Note: the PDK is modified. The flow below ran on IHP SG13G2 with a modified .lib file, in which the cells' delays, pin capacitances and power were randomly rescaled. The results are therefore not those of the original IHP SG13G2. The other PDK files (.lef, .gds, wire RC) are unchanged.

[src/rtl/i2s_pkg.sv]
// Shared I2S encodings, receiver state type and the word-length helper.
package i2s_pkg;
    localparam logic [1:0] STD_PHILIPS = 2'b00;
    localparam logic [1:0] STD_LJ      = 2'b01;
    localparam logic [1:0] WS16        = 2'b00;
    localparam logic [1:0] WS32        = 2'b01;

    typedef enum logic [1:0] {IDLE, SHIFT_L, SHIFT_R, SHIFT_M} rx_state_t;

    function automatic logic [5:0] word_len(input logic [1:0] word_size);
        return (word_size == WS16) ? 6'd16 : 6'd32;
    endfunction
endpackage

[src/rtl/i2s_rx_shreg.sv]
// Serial-in shift register with bit counter; done strobes on the edge that takes the word's last bit.
module i2s_rx_shreg #(
    parameter int W = 32
) (
    input  logic         rclk,
    input  logic         rst,
    input  logic         clr,
    input  logic         shift,
    input  logic         sd,
    input  logic [5:0]   n,
    output logic [W-1:0] word_nxt,
    output logic         done
);
    logic [W-2:0] shreg;
    logic [5:0]   count;

    // word_nxt already includes the bit being sampled, so the word is usable on the done edge.
    assign word_nxt = {shreg, sd};
    assign done     = shift && (count == n - 6'd1);

    always_ff @(posedge rclk or posedge rst) begin
        if (rst) begin
            shreg <= '0;
            count <= '0;
        end else if (clr || done) begin
            shreg <= '0;
            count <= '0;
        end else begin
            shreg <= word_nxt[W-2:0];
            count <= count + 6'd1;
        end
    end
endmodule

[src/rtl/i2s_rx_deser.sv]
// I2S receive deserialiser: locks to ws, assembles L/R (or mono) words, hands frames over valid/ready.
// Defining RX_WS_CHECK_EN adds the ws_err output and re-hunts on a misplaced or missing ws edge.
module i2s_rx_deser
    import i2s_pkg::*;
#(
    parameter int DATA_W = 32
) (
    input  logic              rclk,
    input  logic              rst,
    input  logic              en,
    input  logic              stereo,
    input  logic [1:0]        standard,
    input  logic [1:0]        word_size,
    input  logic              sd,
    input  logic              ws,
    input  logic              dout_ready,
    output logic [DATA_W-1:0] doutL,
    output logic [DATA_W-1:0] doutR,
    output logic              dout_valid,
    output logic              locked,
    output logic              overrun,
`ifdef RX_WS_CHECK_EN
    output logic              ws_err,
`endif
    output rx_state_t         state_dbg
);
    // Handshake: dout_valid holds a frame until a posedge with dout_ready=1; a frame completing
    // while dout_valid=1 and dout_ready=0 is dropped and overrun latches.
    rx_state_t         state, state_nxt;
    logic              ws_q, ws_fall, start, start_lj, shift, clr;
    logic              sr_done, word_done, frame_done, ws_bad;
    logic [5:0]        cfg_n;
    logic [DATA_W-1:0] sr_word, left_hold;

    assign ws_fall    = ws_q & ~ws;
    assign start      = en && (state == IDLE) && (stereo ? ws_fall : 1'b1);
    assign start_lj   = start && (standard != STD_PHILIPS);
    assign shift      = en && ((state != IDLE) || start_lj);
    assign clr        = !shift || ws_bad;
    assign word_done  = sr_done && !ws_bad;
    assign frame_done = word_done && ((state == SHIFT_R) || (state == SHIFT_M));

    i2s_rx_shreg #(.W(DATA_W)) u_shreg (
        .rclk     (rclk),
        .rst      (rst),
        .clr      (clr),
        .shift    (shift),
        .sd       (sd),
        .n        (cfg_n),
        .word_nxt (sr_word),
        .done     (sr_done)
    );

`ifdef RX_WS_CHECK_EN
    logic       ws_edge, first_q, exp_edge;
    logic [1:0] cfg_std;

    // Philips moves ws on a word's last bit, left-justified on the first bit of the next word.
    assign ws_edge  = ws ^ ws_q;
    assign exp_edge = (cfg_std == STD_PHILIPS) ? sr_done : first_q;
    assign ws_bad   = en && ((state == SHIFT_L) || (state == SHIFT_R)) && (ws_edge != exp_edge);

    always_ff @(posedge rclk or posedge rst) begin
        if (rst) begin
            cfg_std <= STD_PHILIPS;
            first_q <= 1'b0;
            ws_err  <= 1'b0;
        end else begin
            if (start || sr_done) cfg_std <= standard;
            first_q <= sr_done;
            ws_err  <= ws_bad;
        end
    end
`else
    assign ws_bad = 1'b0;
`endif

    always_ff @(posedge rclk or posedge rst) begin
        if (rst) state <= IDLE;
        else     state <= state_nxt;
    end

    always_comb begin
        state_nxt = state;
        if (!en || ws_bad) begin
            state_nxt = IDLE;
        end else begin
            case (state)
                IDLE:    if (start)   state_nxt = stereo ? SHIFT_L : SHIFT_M;
                SHIFT_L: if (sr_done) state_nxt = SHIFT_R;
                SHIFT_R: if (sr_done) state_nxt = stereo ? SHIFT_L : IDLE;
                SHIFT_M: if (sr_done) state_nxt = stereo ? IDLE : SHIFT_M;
                default:              state_nxt = IDLE;
            endcase
        end
    end

    always_comb begin
        locked    = (state != IDLE);
        state_dbg = state;
    end

    // Mode fields are taken only at word boundaries so a mid-word change cannot split a word.
    always_ff @(posedge rclk or posedge rst) begin
        if (rst) begin
            ws_q       <= 1'b0;
            cfg_n      <= 6'd16;
            left_hold  <= '0;
            doutL      <= '0;
            doutR      <= '0;
            dout_valid <= 1'b0;
            overrun    <= 1'b0;
        end else begin
            ws_q <= ws;
            if (start || sr_done) cfg_n <= word_len(word_size);
            if (word_done && (state == SHIFT_L)) left_hold <= sr_word;
            if (frame_done) begin
                if (!dout_valid || dout_ready) begin
                    doutL      <= (state == SHIFT_R) ? left_hold : sr_word;
                    doutR      <= (state == SHIFT_R) ? sr_word : '0;
                    dout_valid <= 1'b1;
                end else begin
                    overrun <= 1'b1;
                end
            end else if (dout_ready) begin
                dout_valid <= 1'b0;
            end
        end
    end
endmodule

[config.mk]
export PLATFORM = ihp-sg13g2
export DESIGN_NAME = i2s_rx_deser
export DESIGN_NICKNAME = d
export VERILOG_FILES = /design/src/rtl/i2s_pkg.sv /design/src/rtl/i2s_rx_shreg.sv /design/src/rtl/i2s_rx_deser.sv
export SDC_FILE = /design/constraint.sdc
export NUM_CORES = 1
export LEC_CHECK = 0
export BUFFER_PORTS_ARGS = -buffer_cell sg13g2_buf_4
export CAP_MARGIN = 10
export CORE_UTILIZATION = 40
export CTS_CLUSTER_SIZE = 4
export DETAILED_ROUTE_END_ITERATION = 10
export GPL_ROUTABILITY_DRIVEN = 0
export LIB_FILES = /design/modified/sg13g2_stdcell_typ_1p20V_25C.lib
export PLACE_DENSITY = 0.57
export SLEW_MARGIN = 10
export SYNTH_ARGS = -nofsm -noshare
export SYNTH_HDL_FRONTEND = slang
export SYNTH_HIERARCHICAL = 1
export SYNTH_SLANG_ARGS = --single-unit
[constraint.sdc]
create_clock -name rclk -period 4.2 [get_ports rclk]
set_input_delay 0.42 -clock rclk [delete_from_list [all_inputs] [get_ports rclk]]
set_output_delay 0.42 -clock rclk [all_outputs]
set_load 0.02 [all_outputs]
[ihp-sg13g2_excerpts/config.mk]
# From ihp-sg13g2/config.mk (excerpt)
# A value set with ?= is a default, which the design's own settings replace.
export DONT_USE_CELLS += \
sg13g2_lgcp_1 \
sg13g2_sighold \
sg13g2_slgcp_1 \
sg13g2_dfrbp_2
export IO_PLACER_V ?= Metal2
export IO_PLACER_H ?= Metal3
export CORE_MARGIN ?= 17.5
export PLACE_DENSITY ?= 0.65
export MIN_ROUTING_LAYER    ?= Metal2
export MAX_ROUTING_LAYER    ?= Metal5
[ihp-sg13g2_excerpts/tech.lef]
# From ihp-sg13g2/lef/sg13g2_tech.lef (excerpt)
LAYER Metal2
  TYPE ROUTING ;
  DIRECTION VERTICAL ;
  PITCH 0.48 ;
  WIDTH 0.20 ;
END Metal2
LAYER Metal3
  TYPE ROUTING ;
  DIRECTION HORIZONTAL ;
  PITCH 0.42 ;
  WIDTH 0.20 ;
END Metal3
LAYER Metal4
  TYPE ROUTING ;
  DIRECTION VERTICAL ;
  PITCH 0.48 ;
  WIDTH 0.20 ;
END Metal4
LAYER Metal5
  TYPE ROUTING ;
  DIRECTION HORIZONTAL ;
  PITCH 0.42 ;
  WIDTH 0.20 ;
END Metal5
# From ihp-sg13g2/lef/sg13g2_stdcell.lef (excerpt)
SITE CoreSite
  CLASS CORE ;
  SIZE 0.48 BY 3.78 ;
END CoreSite
[ihp-sg13g2_excerpts/setRC.tcl]
# From ihp-sg13g2/setRC.tcl (excerpt)
# kohm/um and pF/um, for estimates until the routed wires are extracted.
set_layer_rc -layer Metal2 -resistance 2.53519E-03 -capacitance 1.69121E-04
set_layer_rc -layer Metal3 -resistance 1.54329E-03 -capacitance 1.82832E-04
set_layer_rc -layer Metal4 -resistance 6.31424E-04 -capacitance 1.66454E-04
set_layer_rc -layer Metal5 -resistance 6.84051E-04 -capacitance 8.57431E-05
set_wire_rc -signal -resistance 2.07259E-03 -capacitance 1.73072E-04
set_wire_rc -clock -resistance 2.48603E-03 -capacitance 1.44812E-04
[ihp-sg13g2_excerpts/modified/cells.lib]
/* modified .lib: these are not the original PDK's values */
/* An excerpt, not the whole library; the values are the modified ones that the flow read. It holds,
   for a selection of cell families, the type with the most total area after synthesis of run 1.
   Some cells of the worst setup path after layout of run 1 are included. Delay tables are given for
   some arcs of that path, cut to the rows and columns near its slews and loads. Where several
   tables fit an arc's edges, the slowest sets its delay; tables that set no delay on this path are
   left out. Further tables are examples, with their first few index points only. Other cells,
   attributes and tables are omitted. */
/* /design/modified/sg13g2_stdcell_typ_1p20V_25C.lib (modified) */
library (sg13g2_stdcell_typ_1p20V_25C) {
  delay_model : table_lookup;
  capacitive_load_unit (1,pf);
  leakage_power_unit : "1pW";
  time_unit : "1ns";
  voltage_unit : "1V";
  nom_voltage : 1.2;
  power_lut_template (POWER_7x7ds1) {
    variable_1 : input_transition_time;
    variable_2 : total_output_net_capacitance;
  }
  lu_table_template (TIMING_DELAY_7x7ds1) {
    variable_1 : input_net_transition;
    variable_2 : total_output_net_capacitance;
  }
  power_lut_template (passive_POWER_7x1ds1) {
    variable_1 : input_transition_time;
  }
  cell (sg13g2_a21oi_1) {
    area : 9.072;
    cell_leakage_power : 215.217;
    pin (Y) {
      direction : "output";
      function : "!((A1*A2)+B1)";
      timing () {
        related_pin : "B1";
        timing_sense : negative_unate;
        timing_type : combinational;
        when : "(A1 * !A2)";
        cell_rise (TIMING_DELAY_7x7ds1) {
          index_1 ("0.0186, 0.0966, 0.174");
          index_2 ("0.001, 0.0234, 0.039");
          values ( \
            "0.0389416, 0.156536, 0.236245", \
            "0.0628973, 0.187545, 0.267472", \
            "0.0774953, 0.217116, 0.297876" \
          );
        }
      }
      internal_power () {
        related_pin : "B1";
        rise_power (POWER_7x7ds1) {
          index_1 ("0.0186, 0.0966");
          index_2 ("0.001, 0.0234");
          values ( \
            "0.00266778, 0.00320006", \
            "0.00259707, 0.00290401" \
          );
        }
      }
    }
    pin (A1) {
      direction : "input";
      capacitance : 0.00319476;
    }
    pin (A2) {
      direction : "input";
      capacitance : 0.00323246;
    }
    pin (B1) {
      direction : "input";
      capacitance : 0.00305099;
    }
  }
  cell (sg13g2_and2_1) {
    area : 9.072;
    cell_leakage_power : 298.614;
    pin (X) {
      direction : "output";
      function : "(A*B)";
      timing () {
        related_pin : "A";
        timing_sense : positive_unate;
        timing_type : combinational;
        cell_rise (TIMING_DELAY_7x7ds1) {
          index_1 ("0.0186, 0.0966");
          index_2 ("0.001, 0.0234");
          values ( \
            "0.0716013, 0.145889", \
            "0.106366, 0.181705" \
          );
        }
      }
    }
    pin (A) {
      direction : "input";
      capacitance : 0.00221203;
    }
    pin (B) {
      direction : "input";
      capacitance : 0.00220642;
    }
  }
  cell (sg13g2_buf_1) {
    area : 7.2576;
    pin (X) {
      direction : "output";
      function : "A";
      timing () {
        related_pin : "A";
        timing_sense : positive_unate;
        timing_type : combinational;
        cell_rise (TIMING_DELAY_7x7ds1) {
          index_1 ("0.0186, 0.0966, 0.174, 0.3294");
          index_2 ("0.0234, 0.039, 0.0648");
          values ( \
            "0.153369, 0.211325, 0.306989", \
            "0.198473, 0.256524, 0.352038", \
            "0.227136, 0.285076, 0.380751", \
            "0.269596, 0.327427, 0.42267" \
          );
        }
      }
    }
    pin (A) {
      direction : "input";
      capacitance : 0.00194652;
    }
  }
  cell (sg13g2_buf_8) {
    area : 23.5872;
    cell_leakage_power : 1607.04;
    pin (X) {
      direction : "output";
      function : "A";
    }
    pin (A) {
      direction : "input";
      capacitance : 0.00736657;
    }
  }
  cell (sg13g2_dfrbpq_1) {
    area : 48.9888;
    cell_leakage_power : 1036.35;
    pin (Q) {
      direction : "output";
      function : "IQ";
      timing () {
        related_pin : "CLK";
        timing_sense : non_unate;
        timing_type : rising_edge;
        cell_rise (TIMING_DELAY_7x7ds1) {
          index_1 ("0.0186, 0.0966");
          index_2 ("0.0234, 0.039");
          values ( \
            "0.290238, 0.346982", \
            "0.34021, 0.397106" \
          );
        }
      }
    }
    pin (CLK) {
      direction : "input";
      capacitance : 0.00232653;
      internal_power () {
        rise_power (passive_POWER_7x1ds1) {
          index_1 ("0.0186, 0.0966");
          values ( \
            "0.00916884, 0.00884821" \
          );
        }
      }
    }
    pin (D) {
      direction : "input";
      capacitance : 0.00119248;
    }
    pin (RESET_B) {
      direction : "input";
      capacitance : 0.00427279;
    }
    ff (IQ,IQN) {
      clear : "RESET_B'";
      clocked_on : "CLK";
      next_state : "D";
    }
  }
  cell (sg13g2_inv_1) {
    area : 5.4432;
    cell_leakage_power : 85.6844;
    pin (Y) {
      direction : "output";
      function : "!(A)";
      timing () {
        related_pin : "A";
        timing_sense : negative_unate;
        timing_type : combinational;
        cell_rise (TIMING_DELAY_7x7ds1) {
          index_1 ("0.0186, 0.0966");
          index_2 ("0.001, 0.0234");
          values ( \
            "0.0205647, 0.0848969", \
            "0.0398334, 0.127379" \
          );
        }
      }
    }
    pin (A) {
      direction : "input";
      capacitance : 0.00215059;
    }
  }
  cell (sg13g2_mux2_1) {
    area : 18.144;
    cell_leakage_power : 416.313;
    pin (X) {
      direction : "output";
      function : "(!S*A0)+(S*A1)";
      timing () {
        related_pin : "A0";
        timing_sense : positive_unate;
        timing_type : combinational;
        cell_rise (TIMING_DELAY_7x7ds1) {
          index_1 ("0.0186, 0.0966, 0.174");
          index_2 ("0.001, 0.0234");
          values ( \
            "0.110423, 0.209128", \
            "0.16006, 0.25923", \
            "0.193837, 0.294255" \
          );
        }
      }
      internal_power () {
        related_pin : "S";
        rise_power (POWER_7x7ds1) {
          index_1 ("0.0186, 0.0966");
          index_2 ("0.001, 0.0234");
          values ( \
            "0.0087137, 0.00907908", \
            "0.00862601, 0.00897286" \
          );
        }
      }
    }
    pin (A0) {
      direction : "input";
      capacitance : 0.0025303;
    }
    pin (A1) {
      direction : "input";
      capacitance : 0.002625;
    }
    pin (S) {
      direction : "input";
      capacitance : 0.00459578;
    }
  }
  cell (sg13g2_nand2_1) {
    area : 7.2576;
    pin (Y) {
      direction : "output";
      function : "!(A*B)";
      timing () {
        related_pin : "B";
        timing_sense : negative_unate;
        timing_type : combinational;
        cell_fall (TIMING_DELAY_7x7ds1) {
          index_1 ("0.0186, 0.0966");
          index_2 ("0.001, 0.0234, 0.039");
          values ( \
            "0.0487347, 0.178163, 0.266684", \
            "0.0829752, 0.229433, 0.319044" \
          );
        }
      }
    }
    pin (A) {
      direction : "input";
      capacitance : 0.00222217;
    }
    pin (B) {
      direction : "input";
      capacitance : 0.00229315;
    }
  }
  cell (sg13g2_nand3_1) {
    area : 9.072;
    cell_leakage_power : 132.521;
    pin (Y) {
      direction : "output";
      function : "!(A*B*C)";
    }
    pin (A) {
      direction : "input";
      capacitance : 0.00221742;
    }
    pin (B) {
      direction : "input";
      capacitance : 0.00231731;
    }
    pin (C) {
      direction : "input";
      capacitance : 0.00229396;
    }
  }
  cell (sg13g2_nor2_2) {
    area : 10.8864;
    pin (Y) {
      direction : "output";
      function : "!(A+B)";
      timing () {
        related_pin : "B";
        timing_sense : negative_unate;
        timing_type : combinational;
        cell_rise (TIMING_DELAY_7x7ds1) {
          index_1 ("0.0186, 0.0966, 0.174");
          index_2 ("0.001, 0.0234, 0.039");
          values ( \
            "0.0391367, 0.12514, 0.182668", \
            "0.064997, 0.167885, 0.226706", \
            "0.078304, 0.203632, 0.267655" \
          );
        }
      }
    }
    pin (A) {
      direction : "input";
      capacitance : 0.00493282;
    }
    pin (B) {
      direction : "input";
      capacitance : 0.00476367;
    }
  }
  cell (sg13g2_nor2b_1) {
    area : 9.072;
    cell_leakage_power : 243.582;
    pin (Y) {
      direction : "output";
      function : "!(A+!B_N)";
    }
    pin (A) {
      direction : "input";
      capacitance : 0.00248496;
    }
    pin (B_N) {
      direction : "input";
      capacitance : 0.00192604;
    }
  }
  cell (sg13g2_o21ai_1) {
    area : 9.072;
    cell_leakage_power : 155.767;
    pin (Y) {
      direction : "output";
      function : "!((A1+A2)*B1)";
      timing () {
        related_pin : "A1";
        timing_sense : negative_unate;
        timing_type : combinational;
        cell_rise (TIMING_DELAY_7x7ds1) {
          index_1 ("0.0186, 0.0966");
          index_2 ("0.001, 0.0234");
          values ( \
            "0.0581521, 0.194555", \
            "0.082953, 0.222748" \
          );
        }
      }
    }
    pin (A1) {
      direction : "input";
      capacitance : 0.00259609;
    }
    pin (A2) {
      direction : "input";
      capacitance : 0.00257226;
    }
    pin (B1) {
      direction : "input";
      capacitance : 0.00247142;
    }
  }
  cell (sg13g2_or2_1) {
    area : 9.072;
    cell_leakage_power : 145.917;
    pin (X) {
      direction : "output";
      function : "(A+B)";
      timing () {
        related_pin : "A";
        timing_sense : positive_unate;
        timing_type : combinational;
        cell_rise (TIMING_DELAY_7x7ds1) {
          index_1 ("0.0186, 0.0966, 0.174");
          index_2 ("0.001, 0.0234");
          values ( \
            "0.0563667, 0.122341", \
            "0.0935304, 0.160028", \
            "0.117497, 0.184864" \
          );
        }
      }
    }
    pin (A) {
      direction : "input";
      capacitance : 0.00180219;
    }
    pin (B) {
      direction : "input";
      capacitance : 0.0016769;
    }
  }
  cell (sg13g2_tielo) {
    area : 7.2576;
    cell_leakage_power : 75.2024;
    pin (L_LO) {
      direction : "output";
      function : "0";
    }
  }
  cell (sg13g2_xnor2_1) {
    area : 14.5152;
    cell_leakage_power : 276.569;
    pin (Y) {
      direction : "output";
      function : "!(A^B)";
      timing () {
        related_pin : "A";
        timing_sense : non_unate;
        timing_type : combinational;
        cell_rise (TIMING_DELAY_7x7ds1) {
          index_1 ("0.0186, 0.0966, 0.174");
          index_2 ("0.001, 0.0234, 0.039");
          values ( \
            "0.0647314, 0.221834, 0.328853", \
            "0.097506, 0.260114, 0.367566", \
            "0.117866, 0.293177, 0.401557" \
          );
        }
      }
    }
    pin (A) {
      direction : "input";
      capacitance : 0.00584666;
    }
    pin (B) {
      direction : "input";
      capacitance : 0.00529184;
    }
  }
}
(results with the modified .lib)
# Yosys cells after proc, flatten, opt, wreduce, memory -nomap -nowiden
# Index checks and enable logic that the tools add are counted.
# classes
muxes,18
magnitude_cmp,0
n_bitwise,3
n_reduce_logical,23
shifts,0
n_eq_ne,9
multipliers,0
div,0
n_addsub,2
# ops
operator,count
32-bit 2-to-1 mux,2
31-bit 2-to-1 mux,1
2-bit 2-to-1 mux,7
6-bit 2-to-1 mux,2
3-bit != test (second input constant),4
2-bit case mux with 4 select lines,1
1-bit logical AND,7
6-bit by 1-bit adder with 6-bit output (second input constant),1
6-bit == test,1
2-bit AND reduction,3
2-bit nonzero test,3
6-bit by 1-bit subtractor with 6-bit output (second input constant),1
1-bit logical OR,5
1-bit 2-to-1 mux,5
2-bit == test (second input constant),2
2-bit logical NOT,2
4-bit AND reduction,1
2-bit by 1-bit == test with 1-bit output (second input constant),1
1-bit logical NOT,2
2-bit by 1-bit != test with 1-bit output (second input constant),1
1-bit inverter,2
1-bit AND,1
# totals
regBits,144
ram_bits,0
latchBits,0
wordCells,65
inputBits,11
romBits,0
output_inout_bits,69
n_memories,0

# Depth between registers and ports, before layout
# Gate-level depths: netlist of run 1.
# logic_depth
ltp_word,11
depth_mapped,13
depth_no_buf,10

# Hierarchy
# Netlist of run 1, hierarchy kept.
# modules_own_cells
mod,cells_each,seq_area_each_um2,n_inst,area_each_um2
i2s_rx_deser,423,5045.8,1,8248.3
i2s_rx_shreg,149,1812.6,1,2806.8

# Worst setup path after synthesis of run 1
# No wires, ideal clock.
# synth_timing
path_type,input port to flip-flop
start,in ws
end,reg doutR[3]
arrival_time_ns,1.748
setup_slack_ns,2.288
t_required_ns,4.036
path_stages,12
n_path_buf,3
setup_ns,0.164
path_cell_list,o21ai_1 o21ai_1 a21oi_1 nand2_1 a221oi_1 buf_1 nand2_2 nor2_2 buf_8 buf_4 nand3_1 o21ai_1
# synth_between
elab_chain_len,10
# synth_rtl
element,line_no,text
start: declaration,i2s_rx_deser.sv:15,"input logic ws,"
1-bit inverter,i2s_rx_deser.sv:35,assign ws_fall = ws_q & ~ws;
1-bit AND,i2s_rx_deser.sv:35,
1-bit 2-to-1 mux,i2s_rx_deser.sv:36,assign start = en && (state == IDLE) && (stereo ? ws_fall : 1'b1);
1-bit logical AND,i2s_rx_deser.sv:36,
1-bit logical AND,i2s_rx_deser.sv:37,assign start_lj = start && (standard != STD_PHILIPS);
1-bit logical OR,i2s_rx_deser.sv:38,assign shift = en && ((state != IDLE) || start_lj);
1-bit logical AND,i2s_rx_deser.sv:38,
net shift,i2s_rx_deser.sv:30,"logic ws_q, ws_fall, start, start_lj, shift, clr;"
1-bit logical AND,i2s_rx_shreg.sv:19,assign done = shift && (count == n - 6'd1);
net sr_done,i2s_rx_deser.sv:31,"logic sr_done, word_done, frame_done, ws_bad;"
1-bit logical AND,i2s_rx_deser.sv:41,assign frame_done = word_done && ((state == SHIFT_R) || (state == SHIFT_M));
2-bit AND reduction (no line),-,
end signal: assignment,i2s_rx_deser.sv:120,doutR <= (state == SHIFT_R) ? sr_word : '0;
end: declaration,i2s_rx_deser.sv:18,"output logic [DATA_W-1:0] doutR,"
# The timed path passes the listed nets, and every way through them passes these cells.
# A chain may end at the register's enable or synchronous reset.

# Worst setup path in the final report of run 1
# layout_timing
start,reg u_shreg.count[0]
end,reg doutL[13]
# layout_between
elab_chain_len,4
# layout_rtl
element,line_no,text
start: declaration,i2s_rx_shreg.sv:15,logic [5:0] count;
start signal: assignment,i2s_rx_shreg.sv:30,count <= count + 6'd1;
6-bit == test,i2s_rx_shreg.sv:19,
1-bit logical AND,i2s_rx_shreg.sv:19,
net sr_done,i2s_rx_deser.sv:31,
1-bit logical AND,i2s_rx_deser.sv:41,
2-bit AND reduction (no line),-,
end signal: assignment,i2s_rx_deser.sv:119,doutL <= (state == SHIFT_R) ? left_hold : sr_word;
end: declaration,i2s_rx_deser.sv:17,"output logic [DATA_W-1:0] doutL,"
# The timed path passes the listed nets, and every way through them passes these cells.

# Use of the excerpt's cells after synthesis of run 1
# synth_cell_usage
cell_type,count,total_area_um2
dfrbpq_1,140,6858.4
mux2_1,35,635.0
a21oi_1,67,607.8
inv_1,72,391.9
nor2b_1,40,362.9
o21ai_1,37,335.7
nand3_1,36,326.6
buf_8,11,259.5
xnor2_1,6,87.1
buf_1,6,43.5
nor2_2,2,21.8
and2_1,2,18.1
nand2_1,2,14.5
or2_1,1,9.1
tielo,1,7.3
other types (15),114,1075.9
all cells,572,11055.1

# Slew, load and delay along the final worst setup path of run 1
# Loads are pin plus wire capacitance. Wire resistance can move a delay away from a plain table lookup.
# layout_path_start
path_type,flip-flop to flip-flop
launch_clk_at_ns,0.4826
# layout_arcs
cell_type,arc,edge_in_out,wire_delay_in_ns,input_transition_ns,load_cap_pF,cell_delay_ns,t_out_ns
dfrbpq_1,CLK to Q,rise to rise,0.0000,0.0313,0.0255,0.3060,0.7885
nor2b_1,B_N to Y,rise to rise,0.0002,0.1432,0.0031,0.1649,0.9536
mux2_1,A0 to X,rise to rise,0.0000,0.0568,0.0079,0.1651,1.1188
nand2_1,B to Y,rise to fall,0.0001,0.0657,0.0034,0.0846,1.2035
a221oi_1,C1 to Y,fall to rise,0.0000,0.0521,0.0236,0.2137,1.4173
nand2_2,B to Y,rise to fall,0.0002,0.3057,0.0118,0.1709,1.5884
nor2_2,B to Y,fall to rise,0.0001,0.1078,0.0185,0.1497,1.7382
buf_1,A to X,rise to rise,0.0003,0.1302,0.0439,0.2860,2.0244
buf_1,A to X,rise to rise,0.0021,0.2446,0.0260,0.2561,2.2827
buf_1,A to X,rise to rise,0.0003,0.1508,0.0248,0.2235,2.5065
buf_1,A to X,rise to rise,0.0002,0.1432,0.0269,0.2285,2.7352
nor2_1,B to Y,rise to fall,0.0002,0.1542,0.0063,0.0930,2.8284
a21oi_1,B1 to Y,fall to rise,0.0001,0.0627,0.0018,0.0567,2.8852
# layout_path_end
arrival_time_ns,2.8852
t_required_ns,4.5278
setup_slack_ns,1.6427

(results with the modified .lib)
==> results of run 1 <==
power by group through the flow:
stage          Clock (W)  Sequential [W]  Combinational, W
3_5_place_dp           0         0.00168          0.000360
5_1_grt          0.00157         0.00168          0.000389
4_1_cts          0.00150         0.00167          0.000362
2_1_floorplan          0         0.00174          0.000123
6_report         0.00148         0.00167          0.000353
3_3_place_gp           0         0.00168          0.000356
state kept, by name (all words and copies together) (netlist names), 2 cells and up:
name / count
left_hold: 32
doutR: 32
u_shreg/count: 6
u_shreg/shreg: 31
doutL: 32
state_dbg: 2
cfg_n: 2
cell families after synthesis:
kind of cell    count (synthesis)  share of synthesized area (%)
xor+xnor                       10                           1.31
simple gates                  168                           13.4
mux                            35                           5.74
flops                         140                           62.0
buf+inv                       110                           8.40
other cells                     1                         0.0656
compound gates                108                           9.01
worst register-to-register path: cells and delay by family (launching register included):
kind | cells | stage delay [ns]
and+or+nand+nor | 5 | 0.66
AOI/OAI and AO/OA | 2 | 0.27
muxes | 1 | 0.17
buffers and inverters | 4 | 1.00
DFF | 1 | 0.31
placed cells by master (no fill, tap or decap), types with 17 or more instances in the layout:
cell type,count
dfrbpq_1,140
buf_4,79
buf_1,73
inv_1,72
a21oi_1,67
nor2b_1,40
o21ai_1,37
nor2_1,37
nor3_1,37
nand3_1,36
mux2_1,35
buf_8,33
tielo,17
area by class of cell:
cell class / count / share of cell area (%)
tie cells: 17 / 0.886
flip-flops and latches: 140 / 49.3
multi-input cells: 321 / 23.4
inverters: 72 / 2.81
repair buffers: 152 / 12.0
clock buffers: 61 / 11.6
routing by layer:
| layer | track usage (%) | routed length, um | up-vias |
|---|---|---|---|
| Metal1 | - | - | 2365 |
| Metal2 | 15.4 | 9860 | 1928 |
| Metal3 | 10.7 | 8710 | 29 |
| Metal4 | 0 | 97 | 2 |
| Metal5 | 0 | 9 | - |
final timing paths:
check | start | to | slack, ns | cells past startpoint
worst max-delay path | u_shreg/count[0] | doutL[13] | 1.64 | 12
worst min-delay path | ws | ws_q | 0.06 | 1
worst max register to register | u_shreg/count[0] | doutL[13] | 1.64 | 12
worst min register to register | doutR[10] | doutR[10] | 0.35 | 2
max in group asynchronous | rst | doutR[8] | 2.72 | 6
min in group asynchronous | rst | left_hold[31] | 0.33 | 2
through the flow:
| step | cell area, um2 | hold slack (ns) | instances | power (W) | worst slack [ns] |
|---|---|---|---|---|---|
| 4_1_cts | 13900 | 0.0404 | 763 | 0.00353 | 1.59 |
| 3_3_place_gp | 12300 | 0.343 | 702 | 0.00204 | 1.63 |
| 6_report | 13900 | 0.0596 | 763 | 0.00349 | 1.64 |
| 5_1_grt | 13900 | 0.0164 | 763 | 0.00363 | 1.36 |
| 2_1_floorplan | 11200 | 0.337 | 588 | 0.00186 | 1.93 |
| 3_5_place_dp | 12300 | 0.341 | 702 | 0.00204 | 1.46 |
==> out/qor.yml, run 1 <==
synthesis:
  synth.area.top_cells: "dfrbpq_1, mux2_1, a21oi_1"
  synthTopCellsByCount: "dfrbpq_1, inv_1, a21oi_1"
  yosysSeqAreaShare_pct: 62.0
  syn_avg_cell_area_um2: 19.3
  syn-instance-count: 572
  synth_top_area_share_pct: 62.0
  synth_seq_cells: 140
  synth_top_area_cell: "dfrbpq_1"
  yosysWarnings: 4
  netlist_area_mm2: 0.0111
  synth_ff_type: "dfrbpq_1"
  synth_cell_types: 30
  yosysMostFrequentCell: "dfrbpq_1"
cells_and_area:
  drive_above_1_share_pct: 19.0
  multiInputGateArea_mm2: 0.00326
  antenna_cells: 0
  fin_nets: 764
  num-fill-cells: 1517
  area.growth.synth_to_final_pct: 25.9
  final-seq-area_mm2: 0.00686
  final_core_util_pct: 51.7
clock_network:
  holdBufCountCts: 0
  clock_path_buffers: 3
  cts_tree: "done"
  cts_made_buffers: 49
  clock-sinks: 140
  postCtsSetupBuffers: 0
  clkTransAtPathRegs_ns: 0.03
  insertion_delay_ns: 0.48
  cts_resized: 0
  htreeDepth: 5
  cts_root_buffer: "buf_8"
routing:
  wire_per_inst_um: 24.5
  routed_via_density: 5.67
  initialDrtViolationCount: 189
  drtPass1Iterations: 4
  ant_nets: 0
  wl_um: 18700
  vias: 4324
  drc: 0
sta:
  setup_tns_ns: 0
  max_freq_mhz: 391
  slew_violations: 0
  worst_pin_slew_ns: 0.433
  slew_headroom_pct: 82.7
  final-setup-viol-count: 0
  hold_viol_final: 0
  layout_min_cycle_time_ns: 2.56
  drv_fanout: 1
  fin_skew_ns: 0.00533
  fin_crit_sh_pct: 60.9
  rsz0062_at_grt: "no"
floorplan:
  die_h_um: 201
  ios: 80
  fp.coreArea_mm2: 0.0269
  start_util_pct: 41.1
  placementRows: 43
  die_x_um: 201
  die-area_mm2: 0.0405
  nWellTaps: 0
critical_path:
  path_cells: "nor2b_1, mux2_1, nand2_1, a221oi_1, nand2_2, nor2_2, buf_1, buf_1, buf_1, buf_1, nor2_1, a21oi_1"
  crit_buf_inv: 4
  slowest_stage: "dfrbpq_1"
  required_ns: 4.53
  critPathLaunchType: "register"
  crit_fanout: 8
  critical_path_class: "reg -> reg"
  critPathTopFamily: "buffers and inverters"
  end_kind: "register"
  slowest_delay_ns: 0.31
  critPathMostFrequentCell: "buf_1"
  cp.arrival_ns: 2.89
outcome:
  status: "finished with violations"
  violations: "fanout limit"
power:
  p_leak_nw: 1320
  swShare_pct: 18.9
  p_int_w: 0.00283
  power.density_mw_per_mm2: 251
  seq_power_share_pct: 47.7
  clkPwrFrac_pct: 42.2
  ir_drop_mv: 3.48
  power.switching_w: 0.000660
  pwr-share-comb_pct: 10.1
placement:
  port-buffer-count: 79
  dp_hpwl_um: 13900
global_routing:
  grt_max_degree: 17
  grt_usage_pct: 6.43
  grt_pass1_wl_um: 29800
  grt_pass1_vias: 4684
  antenna_found_initial: 0
  grt-ovfl-total: 0
min_path:
  hp-class: "in -> reg"
run:
  max_cap_violations: 0
No activity file was read; power rests on OpenSTA's default activity.
==> inputs of run 2 (changes only) <==
--- a/config.mk
+++ b/config.mk
@@ -12,7 +12,7 @@
 export DETAILED_ROUTE_END_ITERATION = 10
 export GPL_ROUTABILITY_DRIVEN = 0
 export LIB_FILES = /design/modified/sg13g2_stdcell_typ_1p20V_25C.lib
-export PLACE_DENSITY = 0.57
+export PLACE_DENSITY = 0.6
 export SLEW_MARGIN = 10
 export SYNTH_ARGS = -nofsm -noshare
 export SYNTH_HDL_FRONTEND = slang
==> constraint.sdc (replaced) <==
create_clock -name rclk -period 2.27 [get_ports rclk]
set_input_delay 0.227 -clock rclk [delete_from_list [all_inputs] [get_ports rclk]]
set_output_delay 0.227 -clock rclk [all_outputs]
set_load 0.02 [all_outputs]
(results with the modified .lib)
==> run 2 against run 1 <==
  * The flow still finishes with violations (fanout limit)
  * Maximum frequency is 20% higher
  * Flip-flop and latch count stayed put
  * Die area stayed put
  * Core utilization is 0.68 points higher
  * Wire length is 4.0% higher
  * Final cell count is 2.2% higher
  * Global-route usage is 0.18 points higher
==> out/qor.yml, run 2 (same netlist as run 1, synthesis figures left out) <==
outcome:
  status: "finished with violations"
  violations: "fanout limit"
power:
  p_total_w: 0.00649
  ir_drop_mv: 4.91
  power.density_mw_per_mm2: 460
  p_leak_nw: 1330
placement:
  port-buffer-count: 79
  dp_hpwl_um: 14200
min_path:
  hp-class: "in -> reg"
sta:
  slew_headroom_pct: 87.8
  drv_fanout: 1
  slew_violations: 0
  fin_skew_ns: 0.00941
  setup_tns_ns: 0
  max_freq_mhz: 471
  rsz0062_at_grt: "no"
  worst_pin_slew_ns: 0.305
  final-setup-viol-count: 0
  layout_min_cycle_time_ns: 2.12
  fin_crit_sh_pct: 93.5
  hold_viol_final: 0
cells_and_area:
  final-seq-area_mm2: 0.00686
  top_regs: "doutL: 32 flops, doutR: 32 flops, left_hold: 32 flops"
  mostFrequentLayoutCell: "dfrbpq_1"
  antenna_cells: 0
  fin_nets: 781
  area.growth.synth_to_final_pct: 27.6
  layout_common_cells: "dfrbpq_1, buf_4, inv_1"
  multiInputGateArea_mm2: 0.00326
  num-fill-cells: 1486
  drive_above_1_share_pct: 20.9
routing:
  wl_metal4_um: 129
  initialDrtViolationCount: 195
  drc: 0
  routed_via_density: 5.63
  route.metal3.wl_um: 8970
  wl_um: 19400
  vias: 4392
  wire_per_inst_um: 24.9
  drtPass1Iterations: 4
  wl_metal2_um: 10300
  ant_nets: 0
clock_network:
  insertion_delay_ns: 0.49
  cts_root_buffer: "buf_8"
  clkTransAtPathRegs_ns: 0.03
  postCtsSetupBuffers: 0
  clock_path_buffers: 3
  cts_tree: "done"
  cts_made_buffers: 49
  htreeDepth: 5
  clock-sinks: 140
floorplan:
  die_x_um: 201
  fp.coreArea_mm2: 0.0269
  placementRows: 43
  die-area_mm2: 0.0405
  start_util_pct: 41.1
  nWellTaps: 0
  ios: 80
  die_h_um: 201
run:
  max_cap_violations: 0
global_routing:
  grt_max_degree: 17
  grt-ovfl-total: 0
  antenna_found_initial: 0
  grt_pass1_wl_um: 30700
  grt_pass1_vias: 4769
  grt_usage_pct: 6.61
critical_path:
  crit_fanout: 8
  required_ns: 2.59
  critPathLaunchType: "register"
  end_kind: "register"
  critical_path_class: "reg -> reg"
  cp.arrival_ns: 2.44
-- run 2: worst paths after layout --
| kind | startpoint | to | slack, ns | depth (start not counted) |
|---|---|---|---|---|
| worst max register to register | u_shreg/count[0] | doutR[1] | 0.15 | 11 |
| worst min-delay path | stereo | state_dbg[1] | 0.04 | 4 |
| worst max-delay path | u_shreg/count[0] | doutR[1] | 0.15 | 11 |
| min in group asynchronous | rst | u_shreg/count[0] | 0.15 | 2 |
| worst min register to register | doutR[10] | doutR[10] | 0.35 | 2 |
| max in group asynchronous | rst | doutL[11] | 1.35 | 5 |
-- run 2: metal layers --
layer,track usage [%],share of wire [%],vias to the layer above
Metal2,15.5,53,1972
Metal4,0.232,0.66,0
Metal5,0,0,-
Metal1,-,-,2394
Metal3,11.2,46,26
-- run 2: cell type report --
| cell class | instances | area share (%) |
|---|---|---|
| clock buffers | 61 | 11.4 |
| inverters | 72 | 2.78 |
| multi-input cells | 321 | 23.1 |
| flip-flops and latches | 140 | 48.6 |
| tie cells | 17 | 0.875 |
| repair buffers | 169 | 13.2 |
-- run 2: critical path: stages, from the launching register on --
cell,delay [ns]
dfrbpq_1,0.32
nor2b_1,0.20
mux2_1,0.17
nand2_1,0.08
a221oi_1,0.17
nand2_2,0.15
nor2_2,0.10
buf_2,0.18
buf_2,0.20
buf_2,0.19
nand3_1,0.13
o21ai_1,0.05
-- run 2: where the power goes --
| group | switching, W | internal (W) |
|---|---|---|
| sequential | 0.0000905 | 0.00299 |
| combinational | 0.000359 | 0.000308 |
| clock | 0.000791 | 0.00195 |
| total | 0.00124 | 0.00525 |
-- run 2: what timing repair did --
action | CTS | global route
hold buffers | 3 | 0
endpoints found under the hold margin | 5 | 0
resized for setup | 0 | 3
setup endpoints to repair | 0 | 6
-- run 2: through the flow --
step	instance area [um2]	setup slack [ns]	instances	util [%]	hold slack, ns
detailed placement	12400	0.166	716	46.2	0.342
global placement	12400	0.238	716	46.2	0.344
global route	14100	0.0000802	780	52.4	0.0158
CTS	14100	0.139	780	52.4	0.0165
floorplan	11200	0.191	588	-	0.269
finish	14100	0.147	780	52.4	0.0378
==> inputs of run 3 (changes only) <==
--- a/config.mk
+++ b/config.mk
@@ -7,6 +7,7 @@
 export LEC_CHECK = 0
 export BUFFER_PORTS_ARGS = -buffer_cell sg13g2_buf_4
 export CAP_MARGIN = 10
+export CORE_MARGIN = 22
 export CORE_UTILIZATION = 40
 export CTS_CLUSTER_SIZE = 4
 export DETAILED_ROUTE_END_ITERATION = 10
==> constraint.sdc (replaced) <==
create_clock -name rclk -period 2.27 [get_ports rclk]
set_input_delay 0.454 -clock rclk [delete_from_list [all_inputs] [get_ports rclk]]
set_output_delay 0.454 -clock rclk [all_outputs]
set_load 0.02 [all_outputs]
(results with the modified .lib)
==> run 3 against run 2 <==
  * The run still ends with fanout limit unresolved
  * Non-clock buffer count decreased by 1
  * Clock-buffer cell count did not move
  * Combinational power hardly changed
  * Final cell count shrank 0.13%
  * Worst setup slack improved by 0.14 ns
  * Hold slack improved by 0.051 ns
  * First-iteration DRC count increased by 2.6%
  * Largest power group unchanged
==> out/qor.yml, run 3 (same netlist as run 1, synthesis figures left out) <==
floorplan:
  placementRows: 43
  die_x_um: 210
  ios: 80
  fp.coreArea_mm2: 0.0270
  die_h_um: 210
  start_util_pct: 41.0
  nWellTaps: 0
  die-area_mm2: 0.0442
min_path:
  hp-class: "in -> reg"
clock_network:
  clkTransAtPathRegs_ns: 0.03
  clock-sinks: 140
  cts_root_buffer: "buf_8"
  clock_path_buffers: 3
  cts_made_buffers: 49
  cts_tree: "done"
  htreeDepth: 5
  insertion_delay_ns: 0.49
cells_and_area:
  layout_common_cells: "dfrbpq_1, buf_4, buf_1"
  fin_area_mm2: 0.0141
  num-fill-cells: 1487
  mostFrequentLayoutCell: "dfrbpq_1"
  antenna_cells: 0
  multiInputGateArea_mm2: 0.00326
  final-seq-area_mm2: 0.00686
  top_regs: "doutL: 32 flops, doutR: 32 flops, left_hold: 32 flops"
  area.growth.synth_to_final_pct: 27.4
  drive_above_1_share_pct: 20.9
  fin_nets: 780
global_routing:
  grt_pass1_wl_um: 30800
  grt_max_degree: 17
  grt_usage_pct: 5.98
  grt-ovfl-total: 0
  grt_pass1_vias: 4764
  antenna_found_initial: 0
routing:
  vias: 4416
  wl_metal2_um: 10100
  ant_nets: 0
  wl_um: 19300
  top_layer_used: "Metal4"
  drc: 0
  routed_via_density: 5.67
  wl_metal4_um: 187
  route.metal3.wl_um: 8950
  drtPass1Iterations: 4
  wire_per_inst_um: 24.7
  initialDrtViolationCount: 200
critical_path:
  path_cells: "xnor2_1, mux2_1, nand2_1, a221oi_1, nand2_2, nor2_2, buf_4, buf_1, buf_1, nor2_1, a21oi_1"
  critical_path_class: "reg -> reg"
  slowest_stage: "dfrbpq_2"
  slowest_delay_ns: 0.28
  critPathMostFrequentCell: "buf_1"
  cp.arrival_ns: 2.31
  critPathLaunchType: "register"
  crit_fanout: 7
  required_ns: 2.59
  end_kind: "register"
power:
  power.density_mw_per_mm2: 461
  ir_drop_mv: 4.57
  p_leak_nw: 1330
outcome:
  violations: "fanout limit"
  status: "finished with violations"
sta:
  rsz0062_at_grt: "no"
  layout_min_cycle_time_ns: 1.99
  worst_pin_slew_ns: 0.267
  drv_fanout: 1
  slew_headroom_pct: 89.3
  setup_tns_ns: 0
  max_freq_mhz: 503
  final-setup-viol-count: 0
  slew_violations: 0
  fin_skew_ns: 0.00739
  fin_crit_sh_pct: 87.5
  hold_viol_final: 0
placement:
  dpl-instance-area_mm2: 0.0124
  dp_hpwl_um: 14400
  port-buffer-count: 79
run:
  max_cap_violations: 0
==> run 3: routing by layer <==
metal   GRT usage [%]  vias to the layer above
Metal2           14.4                     1977
Metal3           10.0                       42
Metal5              0                        -
Metal4              0                        0
Metal1              -                     2397
==> run 3: layout make-up <==
type	instances	share of cell area [%]
Clock buffer	61	11.5
Timing Repair Buffer	168	13.0
Tie cell	17	0.876
Inverter	72	2.80
Multi-Input combinational cell	321	23.2
Sequential cell	140	48.7
==> run 3: final timing paths <==
path	startpoint	endpoint	slack, ns	cells after the start
worst max-delay path	u_shreg/count[1]	doutL[31]	0.28	11
worst min-delay path	ws	ws_q	0.09	1
worst max register to register	u_shreg/count[1]	doutL[31]	0.28	11
max in group asynchronous	rst	doutR[22]	1.17	5
min in group asynchronous	rst	doutR[31]	0.29	2
worst min register to register	doutR[15]	doutR[15]	0.35	2
==> run 3: timing repair <==
item	in CTS	in global routing
setup buffers	0	1
setup endpoints to repair	0	19
resized for setup	0	4
hold buffers	0	0
==> run 3: where the power goes <==
part / internal [W] / total [W] / switching [W]
combinational: 0.000304 / 0.000665 / 0.000361
clock: 0.00195 / 0.00273 / 0.000785
sequential: 0.00299 / 0.00309 / 0.0000917
==> run 3: critical path: cells and delay by family, from the launching register on <==
family	cells	cell delay [ns]
xor gates and xnor gates	1	0.10
DFF	1	0.28
muxes	1	0.24
and+or+nand+nor	4	0.44
buffers and inverters	3	0.56
AOI/OAI and AO/OA	2	0.21
==> run 3: per-stage QoR <==
| stage | util, % | cells | total power (W) | hold WS, ns | setup slack, ns |
|---|---|---|---|---|---|
| finish | 52.2 | 779 | 0.00649 | 0.0887 | 0.283 |
| global route | 52.2 | 779 | 0.00673 | 0.0479 | 0.0449 |
| CTS | 52.1 | 778 | 0.00654 | 0.0701 | 0.150 |
| detailed placement | 46.1 | 717 | 0.00380 | 0.343 | 0.0519 |
| global placement | 46.1 | 717 | 0.00379 | 0.343 | 0.141 |
| floorplan | - | 588 | 0.00344 | 0.337 | 0.324 |
